$ cat src/rtl/gcm_sequencer_if.sv
// Command and block-stream handshake bundle between a message source and gcm_sequencer.
interface gcm_sequencer_if #(
    parameter int unsigned CNT_W = 16
);
    logic             cmd_valid;
    logic             cmd_ready;
    logic [95:0]      cmd_iv;
    logic [127:0]     cmd_key;
    logic [CNT_W-1:0] cmd_aad_blocks;
    logic [CNT_W-1:0] cmd_pt_blocks;
    logic             in_valid;
    logic             in_ready;
    logic [127:0]     in_data;

    modport master (
        output cmd_valid, cmd_iv, cmd_key, cmd_aad_blocks, cmd_pt_blocks, in_valid, in_data,
        input  cmd_ready, in_ready
    );

    modport slave (
        input  cmd_valid, cmd_iv, cmd_key, cmd_aad_blocks, cmd_pt_blocks, in_valid, in_data,
        output cmd_ready, in_ready
    );
endinterface

$ cat src/rtl/gcm_sequencer.sv
// Sequences one GCM message (AAD blocks, then PT blocks) into a fixed-latency AES-GCM pipeline,
// tracks ciphertext emergence and waits, with a timeout, for the final tag.
module gcm_sequencer #(
    parameter int unsigned LATENCY     = 9,
    parameter int unsigned CNT_W       = 16,
    parameter int unsigned TAG_TIMEOUT = 16
) (
    input  logic           clk,
    input  logic           rst,
    gcm_sequencer_if.slave bus,
    output logic           p_new_instance,
    output logic           p_pt_instance,
    output logic           p_block_valid,
    output logic [95:0]    p_iv,
    output logic [127:0]   p_key,
    output logic [127:0]   p_plain_text,
    output logic [127:0]   p_aad,
    output logic [63:0]    p_aad_size,
    output logic [63:0]    p_plain_text_size,
    input  logic [127:0]   p_cipher_text,
    input  logic [127:0]   p_tag,
    input  logic           p_tag_ready,
    output logic           ct_valid,
    output logic [127:0]   ct_data,
    output logic           tag_valid,
    output logic [127:0]   tag,
    output logic           busy,
    output logic           err
);
    localparam int unsigned TimeoutCycles = LATENCY + TAG_TIMEOUT;

    typedef enum logic [2:0] {StIdle, StAad, StPt, StEmpty, StWaitTag} state_e;

    state_e             state_q;
    logic [95:0]        iv_q;
    logic [127:0]       key_q;
    logic [CNT_W-1:0]   aad_blocks_q, pt_blocks_q, aad_rem_q, pt_rem_q;
    logic               first_q;
    logic               new_inst_q, pt_inst_q, blk_valid_q;
    logic [127:0]       pt_data_q, aad_data_q;
    logic [31:0]        wait_cnt_q;
    logic               tag_valid_q, err_q;
    logic [127:0]       tag_q;
    logic [LATENCY-1:0] ct_sr_q;
    logic               cmd_hs, in_hs;

    // Hold off a new command for the cycle in which tag_valid or err is presented.
    assign bus.cmd_ready = (state_q == StIdle) & ~tag_valid_q & ~err_q;
    assign bus.in_ready  = (state_q == StAad) | (state_q == StPt);
    assign cmd_hs        = bus.cmd_valid & bus.cmd_ready;
    assign in_hs         = bus.in_valid & bus.in_ready;

    always_ff @(posedge clk or posedge rst) begin
        if (rst) begin
            state_q      <= StIdle;
            iv_q         <= '0;
            key_q        <= '0;
            aad_blocks_q <= '0;
            pt_blocks_q  <= '0;
            aad_rem_q    <= '0;
            pt_rem_q     <= '0;
            first_q      <= 1'b0;
            new_inst_q   <= 1'b0;
            pt_inst_q    <= 1'b0;
            blk_valid_q  <= 1'b0;
            pt_data_q    <= '0;
            aad_data_q   <= '0;
            wait_cnt_q   <= '0;
            tag_valid_q  <= 1'b0;
            err_q        <= 1'b0;
            tag_q        <= '0;
            ct_sr_q      <= '0;
        end else begin
            new_inst_q  <= 1'b0;
            pt_inst_q   <= 1'b0;
            blk_valid_q <= 1'b0;
            pt_data_q   <= '0;
            aad_data_q  <= '0;
            tag_valid_q <= 1'b0;
            err_q       <= 1'b0;
            tag_q       <= '0;
            wait_cnt_q  <= '0;

            unique case (state_q)
                StIdle: begin
                    if (cmd_hs) begin
                        iv_q         <= bus.cmd_iv;
                        key_q        <= bus.cmd_key;
                        aad_blocks_q <= bus.cmd_aad_blocks;
                        pt_blocks_q  <= bus.cmd_pt_blocks;
                        aad_rem_q    <= bus.cmd_aad_blocks;
                        pt_rem_q     <= bus.cmd_pt_blocks;
                        first_q      <= 1'b1;
                        if (bus.cmd_aad_blocks != '0) begin
                            state_q <= StAad;
                        end else if (bus.cmd_pt_blocks != '0) begin
                            state_q <= StPt;
                        end else begin
                            // Zero-length message: the single empty issue happens during StEmpty.
                            state_q     <= StEmpty;
                            new_inst_q  <= 1'b1;
                            blk_valid_q <= 1'b1;
                            first_q     <= 1'b0;
                        end
                    end
                end
                StAad: begin
                    if (in_hs) begin
                        blk_valid_q <= 1'b1;
                        new_inst_q  <= first_q;
                        first_q     <= 1'b0;
                        aad_data_q  <= bus.in_data;
                        aad_rem_q   <= aad_rem_q - CNT_W'(1);
                        if (aad_rem_q == CNT_W'(1)) begin
                            state_q <= (pt_blocks_q != '0) ? StPt : StWaitTag;
                        end
                    end
                end
                StPt: begin
                    if (in_hs) begin
                        blk_valid_q <= 1'b1;
                        pt_inst_q   <= 1'b1;
                        new_inst_q  <= first_q;
                        first_q     <= 1'b0;
                        pt_data_q   <= bus.in_data;
                        pt_rem_q    <= pt_rem_q - CNT_W'(1);
                        if (pt_rem_q == CNT_W'(1)) begin
                            state_q <= StWaitTag;
                        end
                    end
                end
                StEmpty: begin
                    state_q <= StWaitTag;
                end
                StWaitTag: begin
                    if (p_tag_ready) begin
                        tag_valid_q <= 1'b1;
                        tag_q       <= p_tag;
                        state_q     <= StIdle;
                    end else if (wait_cnt_q == 32'(TimeoutCycles - 1)) begin
                        err_q   <= 1'b1;
                        state_q <= StIdle;
                    end else begin
                        wait_cnt_q <= wait_cnt_q + 32'd1;
                    end
                end
                default: state_q <= StIdle;
            endcase

            // Ciphertext emerges LATENCY cycles after each issued PT block.
            ct_sr_q[0] <= pt_inst_q & blk_valid_q;
            for (int i = 1; i < int'(LATENCY); i++) begin
                ct_sr_q[i] <= ct_sr_q[i-1];
            end
        end
    end

    assign p_new_instance    = new_inst_q;
    assign p_pt_instance     = pt_inst_q;
    assign p_block_valid     = blk_valid_q;
    assign p_iv              = iv_q;
    assign p_key             = key_q;
    assign p_plain_text      = pt_data_q;
    assign p_aad             = aad_data_q;
    assign p_aad_size        = {{(57 - CNT_W){1'b0}}, aad_blocks_q, 7'b0};
    assign p_plain_text_size = {{(57 - CNT_W){1'b0}}, pt_blocks_q, 7'b0};
    assign ct_valid          = ct_sr_q[LATENCY-1];
    assign ct_data           = ct_valid ? p_cipher_text : '0;
    assign tag_valid         = tag_valid_q;
    assign tag               = tag_q;
    assign busy              = (state_q != StIdle);
    assign err               = err_q;
endmodule

$ cat src/flat_wrapper.sv
// flat-port wrapper written by rule: the top's interface ports become plain ports
module gcm_sequencer_flat 
#(
    parameter int unsigned LATENCY     = 9,
    parameter int unsigned CNT_W       = 16,
    parameter int unsigned TAG_TIMEOUT = 16
)
  (clk, rst, p_new_instance, p_pt_instance, p_block_valid, p_iv, p_key, p_plain_text, p_aad, p_aad_size, p_plain_text_size, p_cipher_text, p_tag, p_tag_ready, ct_valid, ct_data, tag_valid, tag, busy, err, bus_cmd_valid, bus_cmd_iv, bus_cmd_key, bus_cmd_aad_blocks, bus_cmd_pt_blocks, bus_in_valid, bus_in_data, bus_cmd_ready, bus_in_ready);
  gcm_sequencer_if #(.CNT_W(CNT_W)) bus_i ();
  input  logic clk;
  input  logic rst;
  output logic p_new_instance;
  output logic p_pt_instance;
  output logic p_block_valid;
  output logic [95:0] p_iv;
  output logic [127:0] p_key;
  output logic [127:0] p_plain_text;
  output logic [127:0] p_aad;
  output logic [63:0] p_aad_size;
  output logic [63:0] p_plain_text_size;
  input  logic [127:0] p_cipher_text;
  input  logic [127:0] p_tag;
  input  logic p_tag_ready;
  output logic ct_valid;
  output logic [127:0] ct_data;
  output logic tag_valid;
  output logic [127:0] tag;
  output logic busy;
  output logic err;
  input wire logic [$bits(bus_i.cmd_valid)-1:0] bus_cmd_valid;
  input wire logic [$bits(bus_i.cmd_iv)-1:0] bus_cmd_iv;
  input wire logic [$bits(bus_i.cmd_key)-1:0] bus_cmd_key;
  input wire logic [$bits(bus_i.cmd_aad_blocks)-1:0] bus_cmd_aad_blocks;
  input wire logic [$bits(bus_i.cmd_pt_blocks)-1:0] bus_cmd_pt_blocks;
  input wire logic [$bits(bus_i.in_valid)-1:0] bus_in_valid;
  input wire logic [$bits(bus_i.in_data)-1:0] bus_in_data;
  output wire logic [$bits(bus_i.cmd_ready)-1:0] bus_cmd_ready;
  output wire logic [$bits(bus_i.in_ready)-1:0] bus_in_ready;
  assign bus_i.cmd_valid = bus_cmd_valid;
  assign bus_i.cmd_iv = bus_cmd_iv;
  assign bus_i.cmd_key = bus_cmd_key;
  assign bus_i.cmd_aad_blocks = bus_cmd_aad_blocks;
  assign bus_i.cmd_pt_blocks = bus_cmd_pt_blocks;
  assign bus_i.in_valid = bus_in_valid;
  assign bus_i.in_data = bus_in_data;
  assign bus_cmd_ready = bus_i.cmd_ready;
  assign bus_in_ready = bus_i.in_ready;
  gcm_sequencer #(.LATENCY(LATENCY), .CNT_W(CNT_W), .TAG_TIMEOUT(TAG_TIMEOUT)) u_core (.clk(clk), .rst(rst), .bus(bus_i), .p_new_instance(p_new_instance), .p_pt_instance(p_pt_instance), .p_block_valid(p_block_valid), .p_iv(p_iv), .p_key(p_key), .p_plain_text(p_plain_text), .p_aad(p_aad), .p_aad_size(p_aad_size), .p_plain_text_size(p_plain_text_size), .p_cipher_text(p_cipher_text), .p_tag(p_tag), .p_tag_ready(p_tag_ready), .ct_valid(ct_valid), .ct_data(ct_data), .tag_valid(tag_valid), .tag(tag), .busy(busy), .err(err));
endmodule
$ cat config.mk
export PLATFORM = asap7
export DESIGN_NAME = gcm_sequencer_flat
export DESIGN_NICKNAME = d
export VERILOG_FILES = /design/src/rtl/gcm_sequencer_if.sv /design/src/rtl/gcm_sequencer.sv /design/src/flat_wrapper.sv
export SDC_FILE = /design/constraint.sdc
export NUM_CORES = 2
export LEC_CHECK = 0
export BUFFER_PORTS_ARGS = -buffer_cell BUFx2_ASAP7_75t_R
export CORE_AREA = 1 1 50.3 50.5
export CORNER = TC
export DETAILED_ROUTE_END_ITERATION = 10
export DIE_AREA = 0 0 51.3 51.5
export PLACE_DENSITY = 0.44
export SYNTH_ARGS = -nofsm -noshare
export SYNTH_HDL_FRONTEND = slang
export SYNTH_SLANG_ARGS = --single-unit
$ cat constraint.sdc
# times in ps, capacitances in fF
create_clock -name clk -period 5230 [get_ports clk]
set_input_delay 523 -clock clk [delete_from_list [all_inputs] [get_ports clk]]
set_output_delay 523 -clock clk [all_outputs]
set_load 2 [all_outputs]
$ cat asap7_excerpts/config.mk
# Excerpt of asap7/config.mk
# The design's config.mk overrides what is set with ?=.
export DONT_USE_CELLS          = *x1p*_ASAP7* *xp*_ASAP7*
export DONT_USE_CELLS          += SDF* ICG*
export IO_PLACER_H             ?= M4
export IO_PLACER_V             ?= M5
export MIN_ROUTING_LAYER       ?= M2
export MIN_CLK_ROUTING_LAYER   ?= M4
export MAX_ROUTING_LAYER       ?= M7
$ cat asap7_excerpts/tech.lef
# Excerpt of asap7/lef/asap7_tech_1x_201209.lef
LAYER M2
  TYPE ROUTING ;
  DIRECTION HORIZONTAL ;
  WIDTH 0.018 ;
  PITCH 0.045 0.036 ;
END M2
LAYER M3
  TYPE ROUTING ;
  DIRECTION VERTICAL ;
  PITCH 0.036 ;
  WIDTH 0.018 ;
END M3
LAYER M4
  TYPE ROUTING ;
  DIRECTION HORIZONTAL ;
  PITCH 0.048 ;
  WIDTH 0.024 ;
END M4
LAYER M5
  TYPE ROUTING ;
  DIRECTION VERTICAL ;
  PITCH 0.048 ;
  WIDTH 0.024 ;
END M5
LAYER M6
  TYPE ROUTING ;
  DIRECTION HORIZONTAL ;
  PITCH 0.064 ;
  WIDTH 0.032 ;
END M6
LAYER M7
  TYPE ROUTING ;
  DIRECTION VERTICAL ;
  PITCH 0.064 ;
  WIDTH 0.032 ;
  TYPE ROUTING ;
  DIRECTION VERTICAL ;
END M7
# Excerpt of asap7/lef/asap7sc7p5t_28_R_1x_220121a.lef
SITE asap7sc7p5t
  CLASS CORE ;
  SIZE 0.054 BY 0.270 ;
END asap7sc7p5t
$ cat asap7_excerpts/setRC.tcl
# Excerpt of asap7/setRC.tcl
# kohm/um and fF/um, for estimates until the routed wires are extracted.
set_layer_rc -layer M2 -resistance 4.62311E-02 -capacitance 1.84542E-01
set_layer_rc -layer M3 -resistance 3.63251E-02 -capacitance 1.53955E-01
set_layer_rc -layer M4 -resistance 2.03083E-02 -capacitance 1.89434E-01
set_layer_rc -layer M5 -resistance 1.93005E-02 -capacitance 1.71593E-01
set_layer_rc -layer M6 -resistance 1.18619E-02 -capacitance 1.76146E-01
set_layer_rc -layer M7 -resistance 1.25311E-02 -capacitance 1.47030E-01
set_wire_rc -signal -resistance 3.23151E-02 -capacitance 1.73323E-01
set_wire_rc -clock -resistance 5.13971E-02 -capacitance 1.44549E-01
$ cat asap7_excerpts/cells.lib
/* Excerpt of the cell library that the flow read, with its values unchanged. It holds, for a
   selection of cell families, the type with the most instances after synthesis. Some cells of the
   worst setup path after synthesis are included. Delay tables are given for some arcs of that path,
   cut to the rows and columns near its slews and loads. Further tables are examples, with their
   first few index points only. All files have the units and conditions of the first. Other cells,
   attributes and tables are omitted. */
/* asap7/lib/NLDM/asap7sc7p5t_AO_RVT_TT_nldm_211120.lib.gz */
library (asap7sc7p5t_AO_RVT_TT_nldm_211120) {
  delay_model : table_lookup;
  capacitive_load_unit (1,ff);
  leakage_power_unit : "1pW";
  time_unit : "1ps";
  voltage_unit : "1V";
  nom_temperature : 25;
  nom_voltage : 0.7;
  operating_conditions (PVT_0P7V_25C) {
    process : 1;
    temperature : 25;
    voltage : 0.7;
  }
  cell (AO21x1_ASAP7_75t_R) {
    area : 0.08748;
    leakage_power () {
      value : 121.333;
    }
    pin (Y) {
      direction : output;
      function : "(A1 * A2) + (B)";
    }
    pin (A1) {
      direction : input;
      capacitance : 0.556025;
      rise_capacitance : 0.556025;
      fall_capacitance : 0.547479;
    }
    pin (A2) {
      direction : input;
      capacitance : 0.57002;
      rise_capacitance : 0.57002;
      fall_capacitance : 0.56961;
    }
    pin (B) {
      direction : input;
      capacitance : 0.570737;
      rise_capacitance : 0.56451;
      fall_capacitance : 0.570737;
    }
  }
}
/* asap7/lib/NLDM/asap7sc7p5t_INVBUF_RVT_TT_nldm_220122.lib.gz */
library (asap7sc7p5t_INVBUF_RVT_TT_nldm_211120) {
  cell (INVx1_ASAP7_75t_R) {
    area : 0.04374;
    leakage_power () {
      value : 51.1588;
    }
    pin (Y) {
      direction : output;
      function : "!A";
    }
    pin (A) {
      direction : input;
      capacitance : 0.619928;
      rise_capacitance : 0.619928;
      fall_capacitance : 0.619647;
    }
  }
}
/* asap7/lib/NLDM/asap7sc7p5t_OA_RVT_TT_nldm_211120.lib.gz */
library (asap7sc7p5t_OA_RVT_TT_nldm_211120) {
  cell (OA21x2_ASAP7_75t_R) {
    area : 0.10206;
    leakage_power () {
      value : 177.822;
    }
    pin (Y) {
      direction : output;
      function : "(A1 * B) + (A2 * B)";
    }
    pin (A1) {
      direction : input;
      capacitance : 0.554684;
      rise_capacitance : 0.547145;
      fall_capacitance : 0.554684;
    }
    pin (A2) {
      direction : input;
      capacitance : 0.584891;
      rise_capacitance : 0.583924;
      fall_capacitance : 0.584891;
    }
    pin (B) {
      direction : input;
      capacitance : 0.572654;
      rise_capacitance : 0.572654;
      fall_capacitance : 0.565111;
    }
  }
}
/* asap7/lib/NLDM/asap7sc7p5t_SEQ_RVT_TT_nldm_220123.lib */
library (asap7sc7p5t_SEQ_RVT_TT_nldm_220123) {
  power_lut_template (passive_power_template_7x1) {
    variable_1 : input_transition_time;
  }
  cell (DFFASRHQNx1_ASAP7_75t_R) {
    area : 0.37908;
    leakage_power () {
      value : 288.555;
    }
    pin (QN) {
      direction : output;
      function : "IQN";
    }
    pin (CLK) {
      direction : input;
      capacitance : 0.462899;
      rise_capacitance : 0.462899;
      fall_capacitance : 0.461096;
      internal_power () {
        when : "(!D * !RESETN * !SETN * !QN)";
        rise_power (passive_power_template_7x1) {
          index_1 ("5, 10");
          values ( \
            "0.267014, 0.264108" \
          );
        }
      }
    }
    pin (D) {
      direction : input;
      capacitance : 0.561679;
      rise_capacitance : 0.561679;
      fall_capacitance : 0.558755;
    }
    pin (RESETN) {
      direction : input;
      capacitance : 0.73979;
      rise_capacitance : 0.73979;
      fall_capacitance : 0.737324;
    }
    pin (SETN) {
      direction : input;
      capacitance : 1.07945;
      rise_capacitance : 1.07724;
      fall_capacitance : 1.07945;
    }
    ff (IQN,IQNN) {
      clear : "!SETN";
      clocked_on : "CLK";
      next_state : "!D";
      preset : "!RESETN";
    }
  }
}
/* asap7/lib/NLDM/asap7sc7p5t_SIMPLE_RVT_TT_nldm_211120.lib.gz */
library (asap7sc7p5t_SIMPLE_RVT_TT_nldm_211120) {
  lu_table_template (delay_template_7x7_x1) {
    variable_1 : input_net_transition;
    variable_2 : total_output_net_capacitance;
  }
  power_lut_template (power_template_7x7_x1) {
    variable_1 : input_transition_time;
    variable_2 : total_output_net_capacitance;
  }
  cell (AND2x2_ASAP7_75t_R) {
    area : 0.08748;
    leakage_power () {
      value : 149.786;
    }
    pin (Y) {
      direction : output;
      function : "(A * B)";
      timing () {
        related_pin : "B";
        timing_sense : positive_unate;
        timing_type : combinational;
        cell_rise (delay_template_7x7_x1) {
          index_1 ("5, 10, 20");
          index_2 ("1.44, 2.88");
          values ( \
            "19.3874, 22.9997", \
            "21.042, 24.6474", \
            "24.0901, 27.6689" \
          );
        }
      }
      internal_power () {
        related_pin : "B";
        rise_power (power_template_7x7_x1) {
          index_1 ("5, 10");
          index_2 ("1.44, 2.88");
          values ( \
            "0.175097, 0.183024", \
            "0.171715, 0.179555" \
          );
        }
      }
    }
    pin (A) {
      direction : input;
      capacitance : 0.483326;
      rise_capacitance : 0.483326;
      fall_capacitance : 0.470103;
    }
    pin (B) {
      direction : input;
      capacitance : 0.526322;
      rise_capacitance : 0.526025;
      fall_capacitance : 0.526322;
    }
  }
}
[Cells and area after synthesis, for the excerpt's cell types]
Instances and area
  DFFASRHQNx1: count 722, area 273.696 um^2
  INVx1: count 683, area 29.874 um^2
  AND2x2: count 408, area 35.692 um^2
  AO21x1: count 296, area 25.894 um^2
  OA21x2: count 271, area 27.658 um^2
  types not in the excerpt (24): count 637, area 55.725 um^2
  all cells: count 3017, area 448.539 um^2

[Cell delays on the worst setup path before layout]
No wires, ideal clock.
Start of the path
  path type: input to output
  input arrival: 523.0 ps
Arcs
  AND2x2: timing arc B to Y, edges rise to rise, input slew 0.0 ps, load capacitance 2.00 fF, cell delay 19.1 ps
End of the path
  arrival: 542.1 ps
  data required time: 4707.0 ps
  slack: 4164.9 ps

==> results.tsv <==
stage	metric	value	unit
outcome	status	finished clean	
setup_path	CP Class	in -> out	
setup_path	Worst Path Buf+Inv	2	
floorplanning	die width	51.30	um
power_and_ir_drop	sequential group share of total power	0.321	
setup_path	CP max stage cell	AND2x2	
synth	most instantiated cells after synthesis	722 x DFFASRHQNx1, 683 x INVx1, 408 x AND2x2	
floorplanning	Die H	51.50	um
power_and_ir_drop	Design Power	644.1	uW
synth	Area contributors post-synth	DFFASRHQNx1 61%, AND2x2 8.0%, INVx1 6.7%	
placed_design	PortBufs	1421	
sta	Final setup viols	0	
sta	unrepaired setup endpoints after global routing	no	
sta	Max Fclk	894.4	MHz
layout	share of layout cells above drive strength 1	0.4408	
layout	Diodes inserted	0	
clock_network	post-CTS setup repair buffer count	0	
setup_path	cell mode on critical path	BUFx2	
drt	Routed WL per cell	3.494	um
layout	final instance count without filler cells	5565	
global_routing	vias in the first global route	32447	
power_and_ir_drop	Max VDD drop	0.3156	mV
layout	Final nets	5714	
sta	clock skew	14.95	ps
drt	WL final	19450	um
setup_path	reg2reg path depth	6	
setup_path	reg2reg start	u_core.state_q[1]	
sta	Tmin final	1118	ps
power_and_ir_drop	Switching Share	0.3583	
setup_path	r2r setup slk	4632	ps
synth	cell taking the most area after synthesis	DFFASRHQNx1	
power_and_ir_drop	clock share of power	0.260	
drt	Via Count	36013	
layout	final non-filler cell area	613.0	um^2
setup_path	maximum fanout along the worst path	1	
power_and_ir_drop	share of total power in combinational logic	0.419	
clock_network	latest clock arrival within the worst-skew pair	98	ps
clock_network	H-tree levels	2	
sta	setup slack after layout	4112	ps
floorplanning	Top Ports	1518	
setup_path	critical path arrival	595	ps
setup_path	crit end category	output port	
power_and_ir_drop	Pwr Density	1051	nW/um^2
setup_path	CP cell instances	BUFx2 > AND2x2 > BUFx2	
synth	Main synth FF type	DFFASRHQNx1	
floorplanning	Std-Cell Core Area	2433	um^2
floorplanning	# rows	183	
clock_network	clock sink count	722	
worst_hold_path	Hold Path Class	reg -> reg	
placed_design	hpwl dp	15410	um
setup_path	WP depth	3	
synth	number of synthesized register bits	722	
clock_network	# resized after CTS	0	
flow_run	Max Cap Viol	0	
power_and_ir_drop	Leak	450.4	nW
clock_network	CTS Hold Bufs	0	
setup_path	Worst EP required	4707	ps
sta	max-slew violations	0	
sta	max_slew headroom	0.1189	
drt	DRT iter0 DRCs	737	
setup_path	capture point of the worst reg-to-reg path	u_core.p_key[98]	
drt	antenna-violating nets left	0	
clock_network	clk buf depth	3	
placed_design	placed cells	5472	
setup_path	Startpoint Class	primary input	
clock_network	CTS root buf	BUFx16f	
synth	Seq/Total Area, Yosys	0.6102	
synth	Synth Instances	3017	
synth	Mapped Area	448.5	um^2
setup_path	CP delay by family, top	buffers and inverters	
floorplanning	die area	2642	um^2
sta	period utilisation layout	0.2138	
drt	Post-route DRC	0	
synth	most common cell in the synthesized netlist	DFFASRHQNx1	
clock_network	CTS tree	built	
global_routing	largest net degree at the start of global routing	144	
power_and_ir_drop	Pint	412.8	uW
sta	Setup TNS	0	ps
synth	ys async rst share	1.000	
synth	YS warnings	1	
global_routing	total gr overflow	0	
setup_path	Worst path max stage delay	25	ps
placed_design	placed instance area	584.8	um^2
sta	Slew @ Worst Pin	282.0	ps
synth	synthesized area per cell	0.1487	um^2
global_routing	first-pass GRT wire length	25780	um
layout	Synth-to-Final Area Change	36.67	%
clock_network	Num CTS Buffers	47	
synth	Unique masters post-synth	29	
synth	share of the synthesized area in the top cell type	0.6102	
setup_path	Worst Setup EP	ct_data[34]	
drt	number of detailed-route iterations in the first pass	4	
sta	final hold vios	0	
placed_design	pre-CTS WS	4111	ps
power_and_ir_drop	Sw Pwr	230.8	uW
global_routing	Tot GR Track Use	0.08465	
clock_network	clock slew at reported path FFs	15	ps
drt	vias per inst	6.471	
setup_path	Worst Setup SP	p_cipher_text[34]	
floorplanning	Initial Util	0.1843	
placed_design	Routability Congestion	0.8342	
[worst min-delay path by stage]
stage               slack, ps               from  cells after the start           endpoint
finish                     43  u_core.ct_sr_q[5]                      1  u_core.ct_sr_q[6]
global route               43  u_core.ct_sr_q[2]                      1  u_core.ct_sr_q[3]
global placement           47  u_core.ct_sr_q[7]                      1  u_core.ct_sr_q[8]
CTS                        41  u_core.ct_sr_q[5]                      1  u_core.ct_sr_q[6]
floorplan                  47  u_core.ct_sr_q[0]                      1  u_core.ct_sr_q[1]
detailed placement         47  u_core.ct_sr_q[4]                      1  u_core.ct_sr_q[5]
[placed cells by master (no fill, tap or decap), drive strengths merged, types with 20 or more instances in the layout]
cell type     n
TIEHI       722
NAND2        29
DFFASRHQN   722
TIELO        96
AO21        296
BUF        1522
OA21        271
INV         702
AND2        409
AOI21        20
AND3        170
[registers in the layout (all words and copies together) (netlist names), 3 cells and up]
name and cells:
u_core.p_plain_text 128, u_core.wait_cnt_q 32, u_core.state_q 3, u_core.p_key 128, u_core.p_aad 128, u_core.ct_sr_q 9
u_core.p_iv 96, u_core.pt_rem_q 16, u_core.pt_blocks_q 16, u_core.tag 128, u_core.aad_blocks_q 16, u_core.aad_rem_q 16
[routing by layer]
layer | routed length, um | global-route usage
M4 | 2475 | 0.05235
M7 | 77 | 0.002684
M5 | 2752 | 0.06899
M2 | 6113 | 0.1539
M6 | 2 | 0.00006918
M3 | 8023 | 0.1481
[logic make-up after synthesis]
logic type,Yosys count,synth area share
buffers and inverters,953,0.1105
flip-flops,722,0.6102
AND/OR/NAND/NOR,699,0.1385
AO/OA/AOI/OAI,636,0.1388
XOR/XNOR,5,0.001788
other,2,0.0001950
[area by class of cell]
type                    count  area, um^2
well taps                 458       13.36
repair buffers           1457       109.2
clock inverters            22       3.062
inverters                 683       29.93
fillers                 11044        1820
flip-flops and latches    722       273.7
clock buffers              65       22.82
tie cells                 818       35.78
multi-input cells        1340       125.2
[power by group through the flow]
| stage | Clock [mW] | Sequential (mW) | Combinational (mW) |
|---|---|---|---|
| after global placement | 0 | 0.210 | 0.272 |
| after global routing | 0.176 | 0.209 | 0.287 |
| final | 0.168 | 0.207 | 0.270 |
| after floorplan | 0 | 0.211 | 0.187 |
| after CTS | 0.171 | 0.207 | 0.274 |
| after detailed placement | 0 | 0.210 | 0.273 |
[per-stage QoR]
step	util	hold WS, ps
6_report	0.2519	42.81
5_1_grt	0.2519	43.49
4_1_cts	0.2510	40.79
3_5_place_dp	0.2403	47.09
3_3_place_gp	0.2403	47.44
2_1_floorplan	-	46.63
Note: power is estimated with default switching activity, not from simulation.
